==> src/rtl/nodf_mon_pkg.sv <==
// Shared constants, the cycle-count type and the modular difference helper for
// the non-dataflow block-handshake monitor.
package nodf_mon_pkg;

  localparam int CNT_W_DEF = 32;
  localparam int DEPTH_DEF = 4;

  typedef logic [CNT_W_DEF-1:0] cnt_t;

  // Elapsed cycles from b to a; wraps naturally modulo 2^CNT_W_DEF.
  function automatic cnt_t cyc_diff(input cnt_t a, input cnt_t b);
    return a - b;
  endfunction

endpackage

==> src/rtl/nodf_module_if_if.sv <==
// Block-level HLS handshake bundle (ap_start/ap_ready/ap_done/ap_continue) plus
// the end-of-run strobe, as seen by the monitored module and its monitor.
interface nodf_hs_if;

  // Handshake semantics: a start is accepted while ap_start is high and ends
  // on an ap_ready cycle; a done completes on any cycle with ap_done & ap_continue.
  logic ap_start;
  logic ap_ready;
  logic ap_done;
  logic ap_continue;
  logic finish;

  modport master (
    output ap_start,
    output ap_ready,
    output ap_done,
    output ap_continue,
    output finish
  );

  modport slave (
    input ap_start,
    input ap_ready,
    input ap_done,
    input ap_continue,
    input finish
  );

endinterface

==> src/rtl/nodf_ts_fifo.sv <==
// Start-timestamp FIFO for the handshake monitor; a push and a pop may share a
// cycle even when full, the popped slot being reused by the new entry.
module nodf_ts_fifo #(
  parameter int DEPTH = 4,
  parameter int W     = 32
) (
  input  logic         clock,
  input  logic         reset,
  input  logic         push,
  input  logic         pop,
  input  logic [W-1:0] din,
  output logic [W-1:0] head,
  output logic         full,
  output logic         empty
);

  localparam int AW = $clog2(DEPTH);

  logic [W-1:0] mem [DEPTH];
  logic [AW:0]  wr_ptr;
  logic [AW:0]  rd_ptr;
  logic         wr_en;
  logic         rd_en;

  // Extra pointer bit distinguishes full from empty when the indices match.
  assign empty = (wr_ptr == rd_ptr);
  assign full  = (wr_ptr[AW] != rd_ptr[AW]) && (wr_ptr[AW-1:0] == rd_ptr[AW-1:0]);
  assign head  = mem[rd_ptr[AW-1:0]];

  assign rd_en = pop & ~empty;
  assign wr_en = push & (~full | rd_en);

  always_ff @(posedge clock or posedge reset) begin
    if (reset) begin
      wr_ptr <= '0;
      rd_ptr <= '0;
    end else begin
      if (wr_en) wr_ptr <= wr_ptr + 1'b1;
      if (rd_en) rd_ptr <= rd_ptr + 1'b1;
    end
  end

  always_ff @(posedge clock) begin
    if (wr_en) mem[wr_ptr[AW-1:0]] <= din;
  end

endmodule

==> src/rtl/nodf_module_if.sv <==
// Passive status monitor for one non-dataflow HLS block handshake: event counts,
// start-to-done latency and start-to-start interval. Optional NODF_MINMAX_EN adds min/max latency.
module nodf_module_if
  import nodf_mon_pkg::*;
#(
  parameter int CNT_W = CNT_W_DEF,
  parameter int DEPTH = DEPTH_DEF
) (
  input  logic             clock,
  input  logic             reset,
  nodf_hs_if.slave         hs,
  output logic [CNT_W-1:0] start_cnt,
  output logic [CNT_W-1:0] ready_cnt,
  output logic [CNT_W-1:0] done_cnt,
  output logic [CNT_W-1:0] last_latency,
  output logic [CNT_W-1:0] last_interval,
`ifdef NODF_MINMAX_EN
  output logic [CNT_W-1:0] min_latency,
  output logic [CNT_W-1:0] max_latency,
`endif
  output logic             busy,
  output logic             finished,
  output logic             ovf,
  output logic             unf
);

  logic [CNT_W-1:0] timer;
  logic [CNT_W-1:0] prev_ts;
  logic [CNT_W-1:0] head;
  logic [CNT_W-1:0] lat_now;
  logic [CNT_W-1:0] int_now;
  logic             in_input;
  logic             have_prev;
  logic             full;
  logic             empty;
  logic             active;
  logic             start_evt;
  logic             done_evt;
  logic             bypass;
  logic             pop;
  logic             push;

  assign active    = ~finished;
  assign start_evt = hs.ap_start & ~in_input;
  assign done_evt  = hs.ap_done & hs.ap_continue;

  // A done meeting an empty FIFO in the same cycle as a start pairs with it directly.
  assign bypass = start_evt & done_evt & empty;
  assign pop    = active & done_evt & ~empty;
  assign push   = active & start_evt & ~bypass & (~full | pop);

  assign lat_now = CNT_W'(cyc_diff(cnt_t'(timer), cnt_t'(head)));
  assign int_now = CNT_W'(cyc_diff(cnt_t'(timer), cnt_t'(prev_ts)));

  assign busy = ~empty;

  nodf_ts_fifo #(
    .DEPTH (DEPTH),
    .W     (CNT_W)
  ) u_ts_fifo (
    .clock (clock),
    .reset (reset),
    .push  (push),
    .pop   (pop),
    .din   (timer),
    .head  (head),
    .full  (full),
    .empty (empty)
  );

  always_ff @(posedge clock or posedge reset) begin
    if (reset) begin
      timer         <= '0;
      prev_ts       <= '0;
      have_prev     <= 1'b0;
      in_input      <= 1'b0;
      start_cnt     <= '0;
      ready_cnt     <= '0;
      done_cnt      <= '0;
      last_latency  <= '0;
      last_interval <= '0;
      finished      <= 1'b0;
      ovf           <= 1'b0;
      unf           <= 1'b0;
    end else if (active) begin
      timer <= timer + 1'b1;
      if (hs.finish) finished <= 1'b1;

      if (hs.ap_ready)     in_input <= 1'b0;
      else if (start_evt)  in_input <= 1'b1;

      if (hs.ap_ready) ready_cnt <= ready_cnt + 1'b1;

      if (start_evt) begin
        start_cnt <= start_cnt + 1'b1;
        prev_ts   <= timer;
        have_prev <= 1'b1;
        if (have_prev) last_interval <= int_now;
        if (full && !pop) ovf <= 1'b1;
      end

      if (done_evt) begin
        done_cnt <= done_cnt + 1'b1;
        if (pop)               last_latency <= lat_now;
        else if (bypass)       last_latency <= '0;
        else                   unf <= 1'b1;
      end
    end
  end

`ifdef NODF_MINMAX_EN
  logic             lat_valid;
  logic [CNT_W-1:0] lat_val;

  assign lat_valid = pop | (active & bypass);
  assign lat_val   = pop ? lat_now : '0;

  always_ff @(posedge clock or posedge reset) begin
    if (reset) begin
      min_latency <= '1;
      max_latency <= '0;
    end else if (lat_valid) begin
      if (lat_val < min_latency) min_latency <= lat_val;
      if (lat_val > max_latency) max_latency <= lat_val;
    end
  end
`endif

endmodule

==> src/flat_wrapper.sv <==
// flat-port wrapper written by rule: the top's interface ports become plain ports
module nodf_module_if_flat import nodf_mon_pkg::*;
#(
  parameter int CNT_W = CNT_W_DEF,
  parameter int DEPTH = DEPTH_DEF
)
  (clock, reset, start_cnt, ready_cnt, done_cnt, last_latency, last_interval, busy, finished, ovf, unf, hs_ap_start, hs_ap_ready, hs_ap_done, hs_ap_continue, hs_finish);
  nodf_hs_if hs_i ();
  input  logic clock;
  input  logic reset;
  output logic [CNT_W-1:0] start_cnt;
  output logic [CNT_W-1:0] ready_cnt;
  output logic [CNT_W-1:0] done_cnt;
  output logic [CNT_W-1:0] last_latency;
  output logic [CNT_W-1:0] last_interval;
  output logic busy;
  output logic finished;
  output logic ovf;
  output logic unf;
  input wire logic [$bits(hs_i.ap_start)-1:0] hs_ap_start;
  input wire logic [$bits(hs_i.ap_ready)-1:0] hs_ap_ready;
  input wire logic [$bits(hs_i.ap_done)-1:0] hs_ap_done;
  input wire logic [$bits(hs_i.ap_continue)-1:0] hs_ap_continue;
  input wire logic [$bits(hs_i.finish)-1:0] hs_finish;
  assign hs_i.ap_start = hs_ap_start;
  assign hs_i.ap_ready = hs_ap_ready;
  assign hs_i.ap_done = hs_ap_done;
  assign hs_i.ap_continue = hs_ap_continue;
  assign hs_i.finish = hs_finish;
  nodf_module_if #(.CNT_W(CNT_W), .DEPTH(DEPTH)) u_core (.clock(clock), .reset(reset), .hs(hs_i), .start_cnt(start_cnt), .ready_cnt(ready_cnt), .done_cnt(done_cnt), .last_latency(last_latency), .last_interval(last_interval), .busy(busy), .finished(finished), .ovf(ovf), .unf(unf));
endmodule
==> config.mk <==
export PLATFORM = ihp-sg13g2
export DESIGN_NAME = nodf_module_if_flat
export DESIGN_NICKNAME = d
export VERILOG_FILES = /design/src/rtl/nodf_mon_pkg.sv /design/src/rtl/nodf_module_if_if.sv /design/src/rtl/nodf_ts_fifo.sv /design/src/rtl/nodf_module_if.sv /design/src/flat_wrapper.sv
export SDC_FILE = /design/constraint.sdc
export NUM_CORES = 1
export LEC_CHECK = 0
export CELL_PAD_IN_SITES_DETAIL_PLACEMENT = 2
export CELL_PAD_IN_SITES_GLOBAL_PLACEMENT = 2
export CORE_MARGIN = 20
export CORE_UTILIZATION = 40
export DETAILED_ROUTE_END_ITERATION = 16
export DONT_BUFFER_PORTS = 1
export PLACE_DENSITY = 0.88
export RECOVER_POWER = 50
export SLEW_MARGIN = 30
export SYNTH_ARGS = -nofsm -noshare
export SYNTH_HDL_FRONTEND = slang
export SYNTH_HIERARCHICAL = 1
export SYNTH_SLANG_ARGS = --single-unit
==> constraint.sdc <==
create_clock -name clock -period 4.1 [get_ports clock]
set_input_delay 0.41 -clock clock [delete_from_list [all_inputs] [get_ports clock]]
set_output_delay 0.41 -clock clock [all_outputs]
set_load 0.02 [all_outputs]
==> ihp-sg13g2_excerpts/config.mk <==
# Excerpt of ihp-sg13g2/config.mk
# The design's config.mk overrides what is set with ?=.
export DONT_USE_CELLS += \
sg13g2_lgcp_1 \
sg13g2_sighold \
sg13g2_slgcp_1 \
sg13g2_dfrbp_2
export IO_PLACER_V ?= Metal2
export IO_PLACER_H ?= Metal3
export MIN_ROUTING_LAYER    ?= Metal2
export MAX_ROUTING_LAYER    ?= Metal5
==> ihp-sg13g2_excerpts/tech.lef <==
# Excerpt of ihp-sg13g2/lef/sg13g2_tech.lef
LAYER Metal1
  TYPE ROUTING ;
  DIRECTION HORIZONTAL ;
  PITCH 0.42 ;
  WIDTH 0.16 ;
END Metal1
LAYER Metal2
  TYPE ROUTING ;
  DIRECTION VERTICAL ;
  PITCH 0.48 ;
  WIDTH 0.20 ;
END Metal2
LAYER Metal3
  TYPE ROUTING ;
  DIRECTION HORIZONTAL ;
  PITCH 0.42 ;
  WIDTH 0.20 ;
END Metal3
LAYER Metal4
  TYPE ROUTING ;
  DIRECTION VERTICAL ;
  PITCH 0.48 ;
  WIDTH 0.20 ;
END Metal4
LAYER Metal5
  TYPE ROUTING ;
  DIRECTION HORIZONTAL ;
  PITCH 0.42 ;
  WIDTH 0.20 ;
END Metal5
# Excerpt of ihp-sg13g2/lef/sg13g2_stdcell.lef
SITE CoreSite
  CLASS CORE ;
  SIZE 0.48 BY 3.78 ;
END CoreSite
==> ihp-sg13g2_excerpts/setRC.tcl <==
# Excerpt of ihp-sg13g2/setRC.tcl
# Resistance in kohm and capacitance in pF, per um of wire. Final timing uses extracted values instead.
set_layer_rc -layer Metal2 -resistance 2.53519E-03 -capacitance 1.69121E-04
set_layer_rc -layer Metal3 -resistance 1.54329E-03 -capacitance 1.82832E-04
set_layer_rc -layer Metal4 -resistance 6.31424E-04 -capacitance 1.66454E-04
set_layer_rc -layer Metal5 -resistance 6.84051E-04 -capacitance 8.57431E-05
set_wire_rc -signal -resistance 2.07259E-03 -capacitance 1.73072E-04
set_wire_rc -clock -resistance 2.48603E-03 -capacitance 1.44812E-04
==> ihp-sg13g2_excerpts/cells.lib <==
/* Parts of the Liberty data used for synthesis and timing (excerpt, values as in the source).
   Cells: for some kinds of gate, the type with the most total area after synthesis (run 1). Some
   cells of the worst setup path after synthesis (run 1) are included. Some of that path's arcs have
   their delay table, in full. Of an arc's conditions, only those that set its delay on the path are
   kept. Other cells, attributes and tables are omitted. */
/* ihp-sg13g2/lib/sg13g2_stdcell_typ_1p20V_25C.lib */
library (sg13g2_stdcell_typ_1p20V_25C) {
  delay_model : table_lookup;
  capacitive_load_unit (1,pf);
  leakage_power_unit : "1pW";
  time_unit : "1ns";
  voltage_unit : "1V";
  nom_temperature : 25;
  nom_voltage : 1.2;
  operating_conditions (sg13g2_stdcell_typ_1p20V_25C) {
    process : 1;
    temperature : 25;
    voltage : 1.2;
  }
  lu_table_template (TIMING_DELAY_7x7ds1) {
    variable_1 : input_net_transition;
    variable_2 : total_output_net_capacitance;
  }
  cell (sg13g2_and2_1) {
    area : 9.072;
    pin (X) {
      direction : "output";
      function : "(A*B)";
      timing () {
        related_pin : "B";
        timing_sense : positive_unate;
        timing_type : combinational;
        cell_rise (TIMING_DELAY_7x7ds1) {
          index_1 ("0.0186, 0.0966, 0.174, 0.3294, 0.6408, 1.263, 2.5074");
          index_2 ("0.001, 0.0234, 0.039, 0.0648, 0.108, 0.18, 0.3");
          values ( \
            "0.0708644, 0.139707, 0.183297, 0.254913, 0.374553, 0.573992, 0.906072", \
            "0.101782, 0.171414, 0.21506, 0.286705, 0.406499, 0.60576, 0.938076", \
            "0.12286, 0.19369, 0.237393, 0.309169, 0.428788, 0.628273, 0.960245", \
            "0.153264, 0.226618, 0.270243, 0.341977, 0.461873, 0.661303, 0.993491", \
            "0.194895, 0.275986, 0.319144, 0.390797, 0.510158, 0.709518, 1.04161", \
            "0.249501, 0.343695, 0.388548, 0.460117, 0.57928, 0.778562, 1.11102", \
            "0.321032, 0.436225, 0.485923, 0.559083, 0.679413, 0.879465, 1.2122" \
          );
        }
      }
    }
    pin (A) {
      direction : "input";
      capacitance : 0.00254256;
    }
    pin (B) {
      direction : "input";
      capacitance : 0.00253612;
    }
  }
  cell (sg13g2_buf_2) {
    area : 9.072;
    pin (X) {
      direction : "output";
      function : "A";
      timing () {
        related_pin : "A";
        timing_sense : positive_unate;
        timing_type : combinational;
        cell_rise (TIMING_DELAY_7x7ds1) {
          index_1 ("0.0186, 0.0966, 0.174, 0.3294, 0.6408, 1.263, 2.5074");
          index_2 ("0.001, 0.0468, 0.078, 0.1296, 0.216, 0.36, 0.6");
          values ( \
            "0.0560683, 0.126202, 0.169967, 0.241918, 0.362315, 0.562233, 0.895548", \
            "0.0935084, 0.164723, 0.20844, 0.280341, 0.400506, 0.601202, 0.934418", \
            "0.117733, 0.190429, 0.234213, 0.306203, 0.42641, 0.626761, 0.960431", \
            "0.152792, 0.229717, 0.272788, 0.344359, 0.46425, 0.664215, 0.997503", \
            "0.200937, 0.287749, 0.330368, 0.401223, 0.520785, 0.719891, 1.05289", \
            "0.26609, 0.368462, 0.411913, 0.48229, 0.601108, 0.800279, 1.13212", \
            "0.354724, 0.48041, 0.528316, 0.600564, 0.719995, 0.917843, 1.24889" \
          );
        }
      }
    }
    pin (A) {
      direction : "input";
      capacitance : 0.00261926;
    }
  }
  cell (sg13g2_dfrbpq_1) {
    area : 48.9888;
    cell_leakage_power : 510.516;
    pin (Q) {
      direction : "output";
      function : "IQ";
    }
    pin (CLK) {
      direction : "input";
      capacitance : 0.00276968;
    }
    pin (D) {
      direction : "input";
      capacitance : 0.00141962;
    }
    pin (RESET_B) {
      direction : "input";
      capacitance : 0.00508666;
    }
    ff (IQ,IQN) {
      clear : "RESET_B'";
      clocked_on : "CLK";
      next_state : "D";
    }
  }
  cell (sg13g2_mux2_1) {
    area : 18.144;
    cell_leakage_power : 246.339;
    pin (X) {
      direction : "output";
      function : "(!S*A0)+(S*A1)";
    }
    pin (A0) {
      direction : "input";
      capacitance : 0.00278055;
    }
    pin (A1) {
      direction : "input";
      capacitance : 0.00288461;
    }
    pin (S) {
      direction : "input";
      capacitance : 0.00505031;
    }
  }
  cell (sg13g2_nand2_1) {
    area : 7.2576;
    cell_leakage_power : 81.2456;
    pin (Y) {
      direction : "output";
      function : "!(A*B)";
    }
    pin (A) {
      direction : "input";
      capacitance : 0.00288593;
    }
    pin (B) {
      direction : "input";
      capacitance : 0.00297812;
    }
  }
  cell (sg13g2_o21ai_1) {
    area : 9.072;
    cell_leakage_power : 126.64;
    pin (Y) {
      direction : "output";
      function : "!((A1+A2)*B1)";
    }
    pin (A1) {
      direction : "input";
      capacitance : 0.00337155;
    }
    pin (A2) {
      direction : "input";
      capacitance : 0.0033406;
    }
    pin (B1) {
      direction : "input";
      capacitance : 0.00320963;
    }
  }
  cell (sg13g2_xnor2_1) {
    area : 14.5152;
    cell_leakage_power : 194.767;
    pin (Y) {
      direction : "output";
      function : "!(A^B)";
      timing () {
        related_pin : "B";
        timing_sense : positive_unate;
        timing_type : combinational;
        when : "A";
        cell_fall (TIMING_DELAY_7x7ds1) {
          index_1 ("0.0186, 0.0966, 0.174, 0.3294, 0.6408, 1.263, 2.5074");
          index_2 ("0.001, 0.0234, 0.039, 0.0648, 0.108, 0.18, 0.3");
          values ( \
            "0.0719399, 0.16319, 0.226812, 0.332832, 0.510714, 0.807499, 1.30246", \
            "0.103958, 0.197621, 0.261463, 0.36738, 0.544958, 0.841922, 1.3369", \
            "0.124748, 0.219568, 0.283388, 0.389361, 0.566959, 0.863857, 1.35867", \
            "0.154555, 0.252014, 0.315671, 0.421833, 0.598694, 0.895938, 1.39053", \
            "0.19492, 0.296388, 0.360298, 0.466335, 0.643191, 0.939194, 1.43381", \
            "0.244924, 0.354675, 0.419307, 0.524735, 0.701758, 0.997893, 1.49123", \
            "0.304219, 0.432399, 0.497355, 0.60497, 0.782212, 1.07803, 1.5721" \
          );
        }
      }
    }
    pin (A) {
      direction : "input";
      capacitance : 0.00562179;
    }
    pin (B) {
      direction : "input";
      capacitance : 0.00508831;
    }
  }
}
### Word level (Yosys, flattened, before mapping)

Memories as Yosys holds them, arrays and structs flattened.
Index checks and enable logic that the tools add are counted.

| operators by class | value |
|---|---|
| bitwise operators | 19 |
| magnitude comparators | 0 |
| eq/ne operators | 3 |
| shift-type cells | 0 |
| multipliers | 0 |
| divide/modulo/power cells | 0 |
| add/subtract/negate cells | 8 |
| reduce and logical (&&, ||, !) cells | 13 |
| mux-type cells | 8 |

Operator list:

| kind | count |
|---|---|
| adder 32 x 1 -> 32 bit, second input constant | 4 |
| two-way mux 32 bit | 2 |
| subtractor 32 bit | 2 |
| bitwise AND 1 bit | 11 |
| AND reduction 3 bit | 3 |
| AND reduction 2 bit | 4 |
| adder 3 x 1 -> 3 bit, second input constant | 2 |
| two-way mux 1 bit | 6 |
| NOT 1 bit | 6 |
| AND reduction 4 bit | 1 |
| nonzero test 2 bit | 2 |
| equality test 3 bit | 1 |
| equality test 2 bit | 1 |
| logical AND 1 bit | 2 |
| OR 1 bit | 2 |
| zero test 1 bit | 1 |
| inequality test 1 bit | 1 |

| word-level totals | value |
|---|---|
| output and inout bits | 164 |
| logic and storage cells | 66 |
| bits of input ports | 7 |
| memory bits (read-only) | 0 |
| register bits after elaboration | 235 |
| memory bits (writable) | 128 |
| memories | 1 |
| latch bits | 0 |

Memories:

| memory | words | width | read ports | clocked after memory_dff | wr ports | RTL line | RTL |
|---|---|---|---|---|---|---|---|
| u_core.u_ts_fifo.mem | 4 | 32 | 1 | 0 | 1 | nodf_ts_fifo.sv:19 | `logic [W-1:0] mem [DEPTH];` |

### Depth between registers and ports, before layout

Gate-level depths: netlist (run 1).

| depth | value |
|---|---|
| depth in word-level cells | 10 |
| depth in mapped cells | 19 |

### By module

The synthesis (run 1) kept the hierarchy.

Modules (own cells, without submodules):

| module | cells an instance | times used | area an instance (um^2) | sequential area each (um^2) |
|---|---|---|---|---|
| nodf_module_if | 1292 | 1 | 22062.8 | 11218.4 |
| nodf_ts_fifo | 347 | 1 | 11194.8 | 6564.5 |

### Worst setup path before layout (run 1)

OpenSTA, ideal clock, no wires.

| timing path | value |
|---|---|
| path kind | input port to flip-flop |
| start point | in hs_ap_ready |
| end point | reg u_core.ready_cnt[31] |
| stages | 18 |
| setup slack | 1.316 ns |
| arrival | 2.660 ns |
| data required time | 3.976 ns |
| path through | and2_1 > and4_1 > and3_1 > buf_2 > and4_1 > nand3_1 > nor2_2 > and4_1 > and2_1 > buf_2 > and3_1 > buf_2 > and4_1 > and3_1 > buf_2 > and4_1 > nand3_1 > xnor2_1 |

| on the way | value |
|---|---|
| word-level cells in the longest chain between the ends | 1 |

Ends and longest elaborated chain:

| element | RTL line | RTL |
|---|---|---|
| from (decl) | flat_wrapper.sv:21 | `input wire logic [$bits(hs_i.ap_ready)-1:0] hs_ap_ready;` |
| AND reduction 2 bit (no source line) | - |  |
| to (signal assigned) | nodf_module_if.sv:92 | `if (hs.ap_ready) ready_cnt <= ready_cnt + 1'b1;` |
| to (decl) | nodf_module_if.sv:13 | `output logic [CNT_W-1:0] ready_cnt,` |

Every way passes these cells.
A chain may end at the register's enable or synchronous reset.

### Final worst setup path (run 1)

| timing path | value |
|---|---|
| start point | reg u_core.finished |
| end point | reg u_core.done_cnt[31] |

| on the way | value |
|---|---|
| word-level cells in the longest chain between the ends | 2 |

Ends and longest elaborated chain:

| element | RTL line | RTL |
|---|---|---|
| from (decl) | nodf_module_if.sv:22 | `output logic finished,` |
| from (signal assigned) | nodf_module_if.sv:82 | `finished <= 1'b0;` |
| from (signal assigned) | nodf_module_if.sv:87 | `if (hs.finish) finished <= 1'b1;` |
| NOT 1 bit (no source line) | - |  |
| AND reduction 2 bit (no source line) | - |  |
| to (signal assigned) | nodf_module_if.sv:103 | `done_cnt <= done_cnt + 1'b1;` |
| to (decl) | nodf_module_if.sv:14 | `output logic [CNT_W-1:0] done_cnt,` |

Every way passes these cells.

### Use of the excerpt's cells after synthesis (run 1)

Cells by type:

| cell type | count | area of all instances (um^2) |
|---|---|---|
| dfrbpq_1 | 363 | 17782.9 |
| mux2_1 | 153 | 2776.0 |
| xnor2_1 | 174 | 2525.6 |
| nand2_1 | 172 | 1248.3 |
| o21ai_1 | 132 | 1197.5 |
| and2_1 | 23 | 208.7 |
| buf_2 | 12 | 108.9 |
| types not in the excerpt (32) | 610 | 7409.7 |
| all cells | 1639 | 33257.6 |

### Slew, load and delay along the worst setup path after synthesis (run 1)

OpenSTA, ideal clock, no wires.

| launch | value |
|---|---|
| path kind | input port to flip-flop |
| input arrival | 0.4100 ns |

Arc by arc:

| cell type | timing arc | transitions | input transition (ns) | fanout | load capacitance (pF) | cell delay (ns) |
|---|---|---|---|---|---|---|
| and2_1 | A to X | rise to rise | 0.0000 | 3 | 0.0088 | 0.0823 |
| and4_1 | D to X | rise to rise | 0.0506 | 3 | 0.0109 | 0.1878 |
| and3_1 | C to X | rise to rise | 0.0704 | 1 | 0.0027 | 0.1279 |
| buf_2 | A to X | rise to rise | 0.0338 | 4 | 0.0140 | 0.0833 |
| and4_1 | D to X | rise to rise | 0.0407 | 3 | 0.0114 | 0.1862 |
| nand3_1 | C to Y | rise to fall | 0.0726 | 2 | 0.0105 | 0.1342 |
| nor2_2 | B to Y | fall to rise | 0.1251 | 4 | 0.0140 | 0.1065 |
| and4_1 | D to X | rise to rise | 0.0910 | 2 | 0.0078 | 0.1909 |
| and2_1 | B to X | rise to rise | 0.0591 | 1 | 0.0027 | 0.0921 |
| buf_2 | A to X | rise to rise | 0.0287 | 4 | 0.0134 | 0.0800 |
| and3_1 | B to X | rise to rise | 0.0395 | 1 | 0.0027 | 0.1129 |
| buf_2 | A to X | rise to rise | 0.0334 | 4 | 0.0140 | 0.0831 |
| and4_1 | D to X | rise to rise | 0.0407 | 3 | 0.0109 | 0.1842 |
| and3_1 | C to X | rise to rise | 0.0707 | 1 | 0.0027 | 0.1280 |
| buf_2 | A to X | rise to rise | 0.0338 | 4 | 0.0140 | 0.0833 |
| and4_1 | D to X | rise to rise | 0.0407 | 3 | 0.0114 | 0.1862 |
| nand3_1 | C to Y | rise to fall | 0.0726 | 1 | 0.0051 | 0.1002 |
| xnor2_1 | B to Y | fall to fall | 0.0850 | 1 | 0.0014 | 0.1010 |

| at the end point | value |
|---|---|
| arrival | 2.6599 ns |
| data required time | 3.9757 ns |
| setup slack | 1.3158 ns |

==> flow_summary.yaml, run 1 <==
worst_setup_path:
  path_max_fanout: 8
  path_class: "flop to flop"
  cp-start-kind: "flop"
  critPathSlowestCell: "dfrbpq_1"
  cpPeakStageDelay_ps: 370
  rr_worst_depth: 14
  cp.buffers_inverters: 0
  rr_endpoint: "u_core/done_cnt[31]"
  rrSetupSlack_ps: 620
  critical-path-top-delay-family: "simple AND/OR/NAND/NOR gates"
  end_kind: "flop"
  cp_cell_sequence: "nand3b_1 > nor3_1 > and4_1 > nand4_1 > nor3_2 > nand3_1 > nor2_2 > nand3_1 > nor2_2 > and2_1 > and4_1 > and3_2 > nand4_1 > xnor2_1"
  worst-endpoint-arrival_ps: 3640
  r2r_start: "u_core/finished"
  critPathRequiredTime_ps: 4250
die:
  dieArea_um2: 108000
  tap_cells: 0
  rows: 75
  initial_core_util_pct: 40.7
  core_area_um2: 81600
  ioPinCount: 171
  die_width_um: 328
  die_height_um: 328
finish:
  antenna_cells: 0
  fin_cells: 1846
  layout.area.seq_um2: 17800
  drive_gt1_share_pct: 3.85
  utilization_pct: 44.4
  nNetsFinal: 1852
  multi_input_area_um2: 13600
  syn_to_final_growth_pct: 8.97
  n_fill_cell: 4978
  design_area_um2: 36200
timing:
  finalCritPeriodShare_pct: 85.0
  drv_fanout: 0
  fmax_mhz: 287
  setup_viol: 0
  rsz0062_at_grt: "false"
  relSlewSlack_pct: 77.1
  worst_pin_slew_ps: 574
  fin_hold_ws_ps: 216
  drv_slew: 0
  hold_violations: 0
  clock_skew_ps: 6.43
  finalSetupTns_ps: 0
  setup_slack_ps: 615
  post-route-min-period_ps: 3480
grt:
  grt_pass1_vias: 13300
  grt_pass1_wl_um: 105000
  grtUsageTotal_pct: 8.40
  overflow: 0
  grt_max_degree: 9
  antenna_found_initial: 0
min_path:
  hold_path_end: "u_core/in_input"
  hold_depth: 1
  hold_path.class: "primary input to flop"
  hold_start: "hs_ap_ready"
routing:
  ant_nets: 0
  vias_per_cell: 6.61
  dr.pass1.iters: 4
  vias: 12200
  postRouteWirelength_um: 70300
  route.metal4.wl_um: 833
  wl_metal3_um: 29400
  first_iter_violations: 581
  routedWlPerCell_um: 38.1
  metal2_length_um: 40100
  drc_errors: 0
clock_tree:
  htree_levels: 3
  clock_latency_ps: 280
  cts.sinks: 363
  cts_root_buf: "buf_16"
  cts_resized: 0
  clock_path_buffers: 3
  path_clk_slew_ps: 20
  cts-hold-fix-buffers: 0
  cts_made_buffers: 55
  post-cts-setup-buffers: 0
  cts_tree: "done"
logic_synthesis:
  synth_seq_cells: 363
  seq_area_frac_synth_pct: 53.5
  synth_area_leaders: "dfrbpq_1 (53%), mux2_1 (8.3%), xnor2_1 (7.6%)"
  yosysUniqueCellTypes: 39
  synth_top_cell_by_area: "dfrbpq_1"
  synth_flop_cell: "dfrbpq_1"
  synth.top_cells.by_count: "dfrbpq_1 (363), xnor2_1 (174), nand2_1 (172)"
  ys_warn_count: 5
  netlist.area_leader.share_pct: 53.5
  syn_area_um2: 33300
  synthMostInstantiatedCell: "dfrbpq_1"
  synth_cells: 1639
  syn_avg_cell_area_um2: 20.3
outcome:
  status: "complete, no violations"
placement:
  dp_hpwl_um: 52500
  port_buffers: 0
  dp_cells: 1788
  dp_slack_ps: 707
  placed_cell_area_um2: 33600
  gp_congestion: 0.498
power:
  power_mw: 8.16
  vdd_drop_max_uv: 5050
  pwr_density_cell_nw_per_um2: 225
  p_leak_nw: 3030
run:
  drv_cap: 0
-- sequential cells by signal, summed over array words and instances (netlist names), 3 cells and up --
| name | cells |
|---|---|
| u_core/done_cnt | 32 |
| u_core/prev_ts | 32 |
| u_core/start_cnt | 32 |
| u_core/u_ts_fifo/rd_ptr | 3 |
| u_core/ready_cnt | 32 |
| u_core/timer | 32 |
| u_core/last_latency | 32 |
| u_core/last_interval | 32 |
| u_core/u_ts_fifo/mem | 128 |
| u_core/u_ts_fifo/wr_ptr | 3 |
-- routing by layer --
metal	vias to the layer above	GRT usage [%]	part of all wire, %
Metal1	6177	-	-
Metal2	5902	22.0	57
Metal3	131	12.6	42
Metal4	0	0	1.2
Metal5	-	0	0
-- report_power, final --
group,switching [mW],internal [mW]
sequential,0.0311,4.82
combinational,0.109,0.0633
clock,1.08,2.06
-- final cells by class --
cell class              instances  share of cell area (%)
clock buffers                  58                    7.26
inverters                      68                    1.02
multi-input cells            1100                    37.5
flip-flops and latches        363                    49.1
tie cells                     128                    2.56
repair buffers                129                    2.59
-- cells by family after synthesis --
logic type | after synthesis | synth area share [%]
AOI/OAI and AO/OA | 197 | 5.72
xor gates and xnor gates | 242 | 10.6
buffers and inverters | 175 | 5.56
DFF | 363 | 53.5
muxes | 185 | 12.0
other | 1 | 0.0218
and+or+nand+nor | 476 | 12.7
-- worst max-delay path by stage --
stage,endpoint,cells past startpoint,startpoint
after CTS,u_core/last_latency[30],16,u_core/u_ts_fifo/rd_ptr[0]
after global routing,u_core/start_cnt[31],14,u_core/finished
final,u_core/done_cnt[31],14,u_core/finished
after detailed placement,u_core/done_cnt[31],14,u_core/finished
after global placement,u_core/last_latency[30],16,u_core/u_ts_fifo/rd_ptr[0]
after floorplan,u_core/ready_cnt[31],18,hs_ap_ready
-- cell usage in the layout, fill, tap and decap left out, drive strengths merged, types with 19 or more instances in the layout --
cell type	netlist	routed
nand2b	53	53
and2	23	23
nand2	172	172
mux2	153	153
mux4	32	32
nand3	53	53
a21oi	36	36
inv	68	68
dfrbpq	363	363
nor2	57	57
and4	19	19
buf	107	187
nor2b	26	26
tiehi	1	128
xor2	68	68
xnor2	174	174
o21ai	132	132
Note: power is estimated with default switching activity, not from simulation.
==> run 2, diff against run 1 <==
Clock period 4.1 ns to 2.8 ns, I/O delays scaled along.
==> run 2 against run 1 <==
Net effect: the flow now finishes with violations (setup timing); die area unchanged; highest routed layer is now Metal5; setup slack worse by 810 ps; worst hold slack got worse by 130 ps; critical path depth is 5 higher; clock power grew 48%; combinational power grew 73%.
==> flow_summary.yaml, run 2 (same netlist as run 1, synthesis figures left out) <==
outcome:
  status: "finished with violations"
  violations: "setup timing"
grt:
  overflow: 0
  grt_max_degree: 9
  grtUsageTotal_pct: 8.89
  grt_pass1_wl_um: 112000
  grt_pass1_vias: 14000
  antenna_found_initial: 0
placement:
  dp_cells: 1861
  dp_hpwl_um: 54900
  port_buffers: 0
  gp_congestion: 0.498
timing:
  setup_viol: 4
  post-route-min-period_ps: 2990
  fmax_mhz: 334
  hold_violations: 0
  setup_slack_ps: -191
  fin_hold_ws_ps: 86.0
  drv_fanout: 0
  finalCritPeriodShare_pct: 107
  drv_slew: 0
  worst_pin_slew_ps: 407
  relSlewSlack_pct: 83.8
  clock_skew_ps: 9.63
  rsz0062_at_grt: "true"
worst_setup_path:
  worst-endpoint-arrival_ps: 3140
  cpPeakStageDelay_ps: 250
  crit_top_cell: "o21ai_1"
  path_max_fanout: 7
  path_class: "flop to flop"
  critPathRequiredTime_ps: 2950
  cp_cell_sequence: "buf_8 > buf_16 > buf_1 > mux4_1 > nor2b_1 > o21ai_1 > a221oi_1 > o21ai_1 > or3_1 > a21o_2 > a22oi_1 > o21ai_1 > nand4_1 > buf_1 > nand2_2 > a221oi_1 > or3_1 > xnor2_1 > o21ai_1"
  end_kind: "flop"
  critPathSlowestCell: "dfrbpq_2"
  rr_worst_depth: 19
  cp-start-kind: "flop"
finish:
  utilization_pct: 46.3
  largest_reg_flops: 128
  fin_cells: 2011
  syn_to_final_growth_pct: 13.7
  layout_commonest_cell: "dfrbpq_1"
  antenna_cells: 0
  drive_gt1_share_pct: 7.16
  n_fill_cell: 4915
  final_cell_mix: "dfrbpq_1 (359), buf_1 (255), xnor2_1 (174)"
  nNetsFinal: 2017
clock_tree:
  path_clk_slew_ps: 30
  cts_tree: "done"
  cts_root_buf: "buf_16"
  clock_latency_ps: 290
  cts_made_buffers: 55
  clock_path_buffers: 3
  htree_levels: 3
  cts.sinks: 363
routing:
  vias_per_cell: 6.75
  dr.pass1.iters: 5
  first_iter_violations: 660
  postRouteWirelength_um: 79700
  drc_errors: 0
  ant_nets: 0
  vias: 13600
  routedWlPerCell_um: 39.7
die:
  tap_cells: 0
  initial_core_util_pct: 40.7
  dieArea_um2: 108000
  ioPinCount: 171
  die_width_um: 328
  die_height_um: 328
  core_area_um2: 81600
  rows: 75
power:
  vdd_drop_max_uv: 6770
  pwr_density_cell_nw_per_um2: 318
  p_leak_nw: 2950
  power_mw: 12.0
min_path:
  hold_depth: 1
  hold_path.class: "primary input to flop"
run:
  drv_cap: 0
run 2: path summary, 6_finish.rpt:
path,slack (ps),to,startpoint
max in group asynchronous,1330,u_core/start_cnt[28],reset
min in group asynchronous,290,u_core/u_ts_fifo/rd_ptr[0],reset
max reg2reg,-190,u_core/last_latency[30],u_core/u_ts_fifo/rd_ptr[0]
min,90,u_core/in_input,hs_ap_ready
min reg2reg,310,u_core/u_ts_fifo/rd_ptr[2],u_core/u_ts_fifo/rd_ptr[2]
max,-190,u_core/last_latency[30],u_core/u_ts_fifo/rd_ptr[0]
run 2: worst max-delay path, delay by kind of cell, from the launching register on:
kind	cells	cell delay, ps
and+or+nand+nor	5	690
AOI/OAI and AO/OA	8	1120
buffers and inverters	4	430
DFF	1	250
muxes	1	250
xor gates and xnor gates	1	110
run 2: through the flow:
step	setup TNS [ps]	worst slack, ps	cell area (um^2)
6_report	-565	-191	37800
5_1_grt	-2490	-315	37800
4_1_cts	-5.41	-5.41	37100
3_5_place_dp	-1450	-147	34300
3_3_place_gp	-8.02	-8.02	34300
2_1_floorplan	0	62.5	34200
run 2: layer usage:
layer   track usage [%]  wire (um)  vias up  share of wire, %
Metal5                0          3        -            0.0038
Metal4           0.0317       1510        2               1.9
Metal3             12.9      31700      235                40
Metal2             23.8      46500     6833                58
Metal1                -          -     6511                 -
run 2: final cells by class:
class / instances / area (um^2) / share of cell area [%]
clock buffer: 58 / 2630 / 6.96
inverter: 68 / 370 / 0.979
multi-input combinational: 1100 / 13700 / 36.3
sequential: 363 / 17800 / 47.0
tie: 128 / 929 / 2.46
timing repair buffer: 294 / 2390 / 6.31
run 2: what timing repair did:
| item | 4_1_cts | 5_1_grt |
|---|---|---|
| setup endpoints to repair | 132 | 103 |
| hold endpoints to repair | 0 | 0 |
| hold buffers | 0 | 0 |
| resized for setup | 11 | 49 |
| pin swaps | 13 | 52 |
| setup buffers | 28 | 66 |
run 2: where the power goes:
group	switching [mW]	internal, mW
clock network	1.63	3.01
logic	0.188	0.111
registers	0.0354	7.06
total	1.85	10.2
